File: src/rtl/bus_mux_driver.sv
// bus_mux_driver: source side of the shared datapath bus.
//
// Resolves the per-source out-enables with a fixed priority (lowest index wins) and
// registers the winning source value onto BusMuxOut. When no source is enabled, the
// bus-keeper holds the last value. Multiple simultaneous enables are flagged as a
// sticky conflict and counted with a saturating counter.
//
// Ports:
//   clk          rising-edge clock
//   clr          asynchronous active-high reset, clears every output
//   src_out      per-source out-enable, bit i requests source i
//   src_data     flattened source values, source i at [i*WIDTH +: WIDTH]
//   err_clr      synchronous clear of conflict / conflict_cnt
//   BusMuxOut    registered bus value
//   bus_sel      registered index of the source that drove the last transfer
//   bus_valid    high for one cycle after a cycle with any enable set
//   conflict     sticky flag, two or more enables seen in one cycle
//   conflict_cnt saturating count of conflict cycles

module bus_mux_driver #(
    parameter int unsigned WIDTH = 32,
    parameter int unsigned NSRC  = 24,
    parameter int unsigned SELW  = 5,
    parameter int unsigned CNTW  = 8
) (
    input  logic                  clk,
    input  logic                  clr,
    input  logic [NSRC-1:0]       src_out,
    input  logic [NSRC*WIDTH-1:0] src_data,
    input  logic                  err_clr,
    output logic [WIDTH-1:0]      BusMuxOut,
    output logic [SELW-1:0]       bus_sel,
    output logic                  bus_valid,
    output logic                  conflict,
    output logic [CNTW-1:0]       conflict_cnt
);

    logic [WIDTH-1:0] bus_q, bus_d;
    logic [SELW-1:0]  sel_q, sel_d;
    logic             valid_q, valid_d;
    logic             conflict_q, conflict_d;
    logic [CNTW-1:0]  cnt_q, cnt_d;

    logic [SELW-1:0]  win_sel;
    logic [WIDTH-1:0] win_data;
    logic             any_req;
    logic             multi_req;

    // Priority encoder: scan from the top down so the lowest set index is written last.
    always_comb begin
        win_sel  = '0;
        win_data = '0;
        for (int i = NSRC - 1; i >= 0; i--) begin
            if (src_out[i]) begin
                win_sel  = SELW'(i);
                win_data = src_data[i*WIDTH +: WIDTH];
            end
        end
    end

    assign any_req   = |src_out;
    // Clearing the lowest set bit leaves something only if two or more bits were set.
    assign multi_req = |(src_out & (src_out - 1'b1));

    always_comb begin
        bus_d      = bus_q;
        sel_d      = sel_q;
        valid_d    = any_req;
        conflict_d = conflict_q;
        cnt_d      = cnt_q;

        if (any_req) begin
            bus_d = win_data;
            sel_d = win_sel;
        end

        if (err_clr) begin
            // A conflict coincident with the clear is recorded as the first new event.
            conflict_d = multi_req;
            cnt_d      = multi_req ? CNTW'(1) : '0;
        end else if (multi_req) begin
            conflict_d = 1'b1;
            if (cnt_q != {CNTW{1'b1}}) begin
                cnt_d = cnt_q + 1'b1;
            end
        end
    end

    always_ff @(posedge clk or posedge clr) begin
        if (clr) begin
            bus_q      <= '0;
            sel_q      <= '0;
            valid_q    <= 1'b0;
            conflict_q <= 1'b0;
            cnt_q      <= '0;
        end else begin
            bus_q      <= bus_d;
            sel_q      <= sel_d;
            valid_q    <= valid_d;
            conflict_q <= conflict_d;
            cnt_q      <= cnt_d;
        end
    end

    assign BusMuxOut    = bus_q;
    assign bus_sel      = sel_q;
    assign bus_valid    = valid_q;
    assign conflict     = conflict_q;
    assign conflict_cnt = cnt_q;

endmodule

File: config.mk
export PLATFORM = asap7
export DESIGN_NAME = bus_mux_driver
export DESIGN_NICKNAME = d
export VERILOG_FILES = /design/src/rtl/bus_mux_driver.sv
export SDC_FILE = /design/constraint.sdc
export NUM_CORES = 1
export LEC_CHECK = 0
export BUFFER_PORTS_ARGS = -buffer_cell BUFx2_ASAP7_75t_R
export CAP_MARGIN = 40
export CORE_AREA = 1.2 1.2 27.5 27.7
export CORNER = TC
export CTS_CLUSTER_DIAMETER = 20
export DETAILED_ROUTE_END_ITERATION = 7
export DIE_AREA = 0 0 28.7 28.9
export GPL_TIMING_DRIVEN = 0
export MAX_ROUTING_LAYER = M5
export SKIP_LAST_GASP = 1
export SLEW_MARGIN = 10
export SYNTH_ARGS = -nofsm -noshare
export SYNTH_HDL_FRONTEND = slang
export SYNTH_SLANG_ARGS = --single-unit
File: constraint.sdc
# times in ps, capacitances in fF
create_clock -name clk -period 470 [get_ports clk]
set_input_delay 94 -clock clk [delete_from_list [all_inputs] [get_ports clk]]
set_output_delay 94 -clock clk [all_outputs]
set_load 1 [all_outputs]
# == Word-level counts from Yosys, hierarchy flattened ==
# Index checks and enable logic that the tools add are counted.
# word_totals
register_bits,47
out_inout_bits,47
wordCells,68
# classes
addsub,2
eq_ne,1
n_mux,54
n_bitwise,1
reduce_logical,5
# ops
cell,count
$mux 32,24
$mux 5,24
$reduce_or 24->1,2
$and 24x24->24,1
$mux 8,3
$sub 24x1->24 const B,1
$add 8x1->8 const B,1
$ne 8x8->1 const B,1
$reduce_bool 2->1,2
$mux 1,3
$reduce_and 2->1,1

# == Depth between registers and ports, before layout ==
# depth
word_depth,24
ltp_mapped,11
ltp_nobuf,7

# == Worst setup path before layout ==
# Ideal clock, no wire load.
# synth_timing
path_type,in2reg
startpoint,input src_out[3]
endpoint,"register cnt_q[3], in the netlist conflict_cnt[3]"
setup_time_ps,8.5
arrival_time_ps,381.2
t_required_ps,461.5
slack_ps,80.3
stages,11
cell_sequence,BUFx3 -> OR4x1 -> BUFx6f -> OR4x1 -> BUFx6f -> AOI22x1 -> AND5x1 -> AO21x1 -> BUFx6f -> OAI21x1 -> OA211x2
# synth_between
elab_chain_cells,5
# synth_lines
element,line_no,rtl
start: declaration,28,"input logic [NSRC-1:0] src_out,"
$sub 24x1->24,63,assign multi_req = |(src_out & (src_out - 1'b1));
$and 24x24->24 *,63,
$reduce_or 24->1 *,63,
$reduce_bool 2->1 (no line) *,--,
$reduce_and 2->1 (no line) *,--,
end signal: assignment,101,cnt_q <= cnt_d;
end: declaration,42,"logic [CNTW-1:0] cnt_q, cnt_d;"
# Mark *: on every way between the ends. The rest lies on a longest branch, timed or not.
# A chain may end at the register's enable or synchronous reset.

# == Worst setup path after layout ==
# layout_timing
startpoint,input src_out[22]
endpoint,"register bus_q[23], in the netlist BusMuxOut[23]"
# layout_between
elab_chain_cells,23
elab_cells_between_ends,24
classes_between,mux: 23; reduce/logical: 1
# layout_lines
element,line_no,rtl
$mux 32 (23 in series),54,if (src_out[i]) begin
end signal: assignment,97,bus_q <= bus_d;
end: declaration,38,"logic [WIDTH-1:0] bus_q, bus_d;"
# Parallel ways exist; a longest one is shown, timed or not.

==> impl_summary.md <==
Route
After detailed routing, the average wire length per cell comes to 4.172 µm. The residual DRC count is 2. The detail route stage leaves a number of antenna-violating nets equal to 0. The first routing iteration left 841 violations. The total length of routed wires is 9783 µm. The first-pass iteration count of the detailed router is 7. In the routed layout, each cell is associated on average with a via count of 8.322. Summing over every cut layer, the via total after detailed routing is 19514.

Logic synthesis
The proportion of register bits with asynchronous set or reset after synthesis is 100.0%. The biggest area consumer among synthesized cells is AO221x1_ASAP7_75t_R. The number of different library cells in the post-synthesis netlist is 37.

Among all cell types in the netlist, the one instantiated most often is AO221x1_ASAP7_75t_R. The compound-cell area share of the yosys netlist is 67.46%. Synthesis produced a netlist whose cell count is 1217. The part of the Yosys area used for sequential elements is 12.50%. The synthesized netlist devotes 0% of its cell area to XOR and XNOR gates. The synthesized design contains 47 register bits. The area share of the largest cell type after synthesis is 26.08%. Summing every instance area after synthesis gives 142.6 µm².

The most used flip-flop cell after synthesis is DFFASRHQNx1_ASAP7_75t_R. After synthesis, the largest family of logic cells by area is compound AO/OA/AOI/OAI gates. Counting instances in the post-synthesis netlist gives the leading cell types as 255 x AO221x1_ASAP7_75t_R, 208 x AO21x1_ASAP7_75t_R, 137 x BUFx2_ASAP7_75t_R, 134 x OA21x2_ASAP7_75t_R, 104 x INVx1_ASAP7_75t_R.

In this run the mean area of a mapped cell was 0.1172 µm². Of the total synthesized cell area, the portion taken by AND, OR, NAND and NOR gates is 8.334%. Yosys attributes the largest share of cell area to AO221x1_ASAP7_75t_R 26%, AO21x1_ASAP7_75t_R 13%, DFFASRHQNx1_ASAP7_75t_R 12%.

The total of warnings raised by yosys is 1. Of the total synthesized cell area, the portion taken by full adders, half adders and majority gates is 0.1841%.

CTS
The number of buffers added to fix hold violations after cts is 0. The maximum level of the CTS H-tree is 2. Once the clock tree was built, the resizer swapped 0 gates to a different size. At the later pin of the worst-skew pair, clock insertion delay measures 52 ps. After clock tree synthesis, the setup repair step added 0 buffers. The clock root buffer is BUFx8_ASAP7_75t_R. Clock-pin slew was measured on the worst setup and hold paths at 20 ps.

The maximum clock path buffer count is 2. The TritonCTS clock tree is built. CTS saw 47 sinks. Counting the buffers created by CTS gives 5.

Cells and area
The number of antenna diodes in the final layout is 0. The count of cells in the finished layout, fillers not included, comes to 2345. The area growth from synthesis to layout is 49.97%. After filler insertion, the fill cell instance count of the layout stands at 3410. The post-layout net count is 2896.

Cells with a size suffix above 1 make up 62.56% of the layout.

Worst setup path
The critical path data required time is 504 ps. The delay contributed by the slowest stage of the critical path is 59 ps. The worst register-to-register path has a setup slack of 130 ps. The endpoint of the worst-slack reg-to-reg timing path is conflict_cnt[2]$_DFFE_PP0P_. The sort of element at the start of the critical path is an input port. The startpoint of the most critical register-to-register path is conflict_cnt[0]$_DFFE_PP0P_. The master of the slowest instance on the critical path is BUFx2_ASAP7_75t_R. Traced cell by cell, the critical path runs through BUFx2 > INVx1 > BUFx2 > AO31x2 > AO221x1 > AO21x1 > AO21x1 > AO221x1 > AO21x1. The worst register-to-register path has a depth of 8.

The dominant cell type by count on the critical path is AO21x1_ASAP7_75t_R. The endpoint class of the critical path is a register. The type of the worst setup path is input port to register. Of all nets on the critical path, the largest fanout is 10. The arrival time of the worst setup path is 427 ps.

Timing
Headroom to the max-slew limit came out at 73.66%. Setup repair after global routing left no endpoint under its margin. Across the routed clock network, the largest skew measured is 2.672 ps. For the final routed database, the setup TNS stands at 0 ps. For the pin with the worst max-slew slack, the measured transition is 84.30 ps. The final critical delay including setup and external delays is 393.7 ps. Dividing the final minimum period by the clock period gives 83.78%. The number of failing setup endpoints in the final timing report is 0.

The total count of hold-check failures in the final report was 0. The number of max-slew violations in the final report came to 0. Based on the critical path, the design can be clocked at up to 2540 MHz.

Placement
The number of instances in the placed design is 2337. The placer's final routability congestion estimate is 0.7670. The count of input and output buffers is 829. The HPWL after detailed placement is 8544 µm.

GRT
The largest net degree at the start of global routing is 21. The global route total overflow is 0. The total routing usage reported by global routing is 17.18%. The first global-routing pass estimated 12800 µm of wire.

The number of global-route vias before repair is 17910.

Power and ir drop
In this run the static leakage power is 160.4 nW. Net switching is 38.97% of the power. The total power of the final layout is 0.5988 mW.

The share of total power dissipated in sequential elements is 17.7%. The internal power component is 0.3653 mW. Across the VDD grid, the largest voltage drop is 1901 µV. The clock network power share is 15.6%. Power spread over the standard cell area amounts to 2800 nW/µm². The net switching component of the power is 0.2333 mW. The combinational group share of total power is 66.6%.

Floorplan
The number of placement rows is 97. The region available for standard cell placement spans 687.3 µm². Once the floorplan was initialized, standard cells occupied 20.74% of the core. The die is 28.90 µm tall. During I/O placement, the number of pins put on the boundary was 842.

The floorplan die width is 28.70 µm. The floorplan step defined a die boundary enclosing 829.4 µm².

Worst hold path
In this run the worst hold path is classified as input port to async pin.

Run
The tool flagged a number of max-cap violations equal to 0.

Run status
The run finished, with violations left. The final reports fail on DRC.
## state kept, by name (all words and copies together) (netlist names)
register / count
BusMuxOut: 32
conflict_cnt: 8
bus_sel: 5
bus_valid: 1
conflict: 1
## how the worst max path moves through the flow
| stage | from | endpoint | slack [ps] | cells past startpoint |
|---|---|---|---|---|
| finish | src_out[22] | BusMuxOut[23]$_DFFE_PP0P_ | 76 | 9 |
| global placement | src_out[22] | BusMuxOut[18]$_DFFE_PP0P_ | 9 | 9 |
| detailed placement | src_out[22] | BusMuxOut[18]$_DFFE_PP0P_ | 15 | 9 |
| global route | src_out[22] | BusMuxOut[18]$_DFFE_PP0P_ | 61 | 9 |
| floorplan | src_out[3] | conflict_cnt[3]$_DFFE_PP0P_ | 80 | 11 |
| CTS | src_out[22] | BusMuxOut[18]$_DFFE_PP0P_ | 69 | 9 |
## power by group through the flow
stage | logic, mW | registers [mW] | clock network (mW)
4_1_cts | 0.397 | 0.106 | 0.0948
6_report | 0.399 | 0.106 | 0.0937
3_5_place_dp | 0.395 | 0.109 | 0
5_1_grt | 0.413 | 0.107 | 0.0980
2_1_floorplan | 0.211 | 0.108 | 0
3_3_place_gp | 0.392 | 0.109 | 0
## critical path: cells and delay by family
kind	cells	cell delay [ps]
compound gates	6	186
buf+inv	3	136
## cell type report
type | count | area, µm² | area share, %
Sequential cell | 47 | 17.82 | 8.332
Timing Repair Buffer | 831 | 60.90 | 28.48
Tap cell | 243 | 7.086 | 3.314
Tie cell | 47 | 2.056 | 0.9614
Inverter | 105 | 4.636 | 2.168
Buffer | 150 | 11.77 | 5.503
Multi-Input combinational cell | 914 | 108.3 | 50.66
Clock buffer | 7 | 1.152 | 0.5387
Clock inverter | 1 | 0.08748 | 0.04091
## routing by layer
layer	global-route usage (%)	share of wire (%)	vias up	wire length, µm
M4	7.200	16	600	1585
M6	-	0	0	0
M5	6.525	9.3	0	911
M7	-	0	-	0
M3	25.16	43	2338	4203
M2	26.23	32	9938	3083
M1	-	-	6638	-
## per-stage QoR
stage               area (µm²)  setup slack, ps  hold WS [ps]  util [%]
floorplan                144.6            80.29         54.93         -
global placement         212.1            9.444         58.56     30.86
detailed placement       212.6            14.85         58.59     30.93
CTS                      213.8            69.48         52.02     31.11
global route             213.8            60.80         52.46     31.11
finish                   213.8            76.25         54.06     31.11
## logic make-up (layout without fill, tap and decap cells)
kind of cell             after synthesis  after routing
AO/OA/AOI/OAI                        786            786
adder cells (fa/ha/maj)                2              2
buffers and inverters                255           1094
flip-flops                            47             47
other                                  1             47
AND/OR/NAND/NOR                      126            126
## cell usage in the layout, fill, tap and decap left out, drive strengths merged
cell | netlist | routed
AO211 | 1 | 1
AO221 | 255 | 255
NOR2 | 17 | 17
OR4 | 9 | 9
AOI21 | 3 | 3
TIEHI | 1 | 47
DFFASRHQN | 47 | 47
AOI221 | 1 | 1
OAI21 | 7 | 7
NAND2 | 33 | 33
AND3 | 1 | 1
AOI211 | 4 | 4
AND2 | 7 | 7
OR5 | 1 | 1
OA211 | 99 | 99
AOI22 | 1 | 1
AO21 | 208 | 208
AND5 | 2 | 2
NOR3 | 3 | 3
INV | 105 | 106
AO32 | 2 | 2
OR2 | 40 | 40
OAI22 | 1 | 1
OA21 | 134 | 134
AO22 | 35 | 35
BUF | 150 | 988
OR3 | 13 | 13
AO31 | 35 | 35
MAJ | 2 | 2
(Power assumes the default switching activity.)
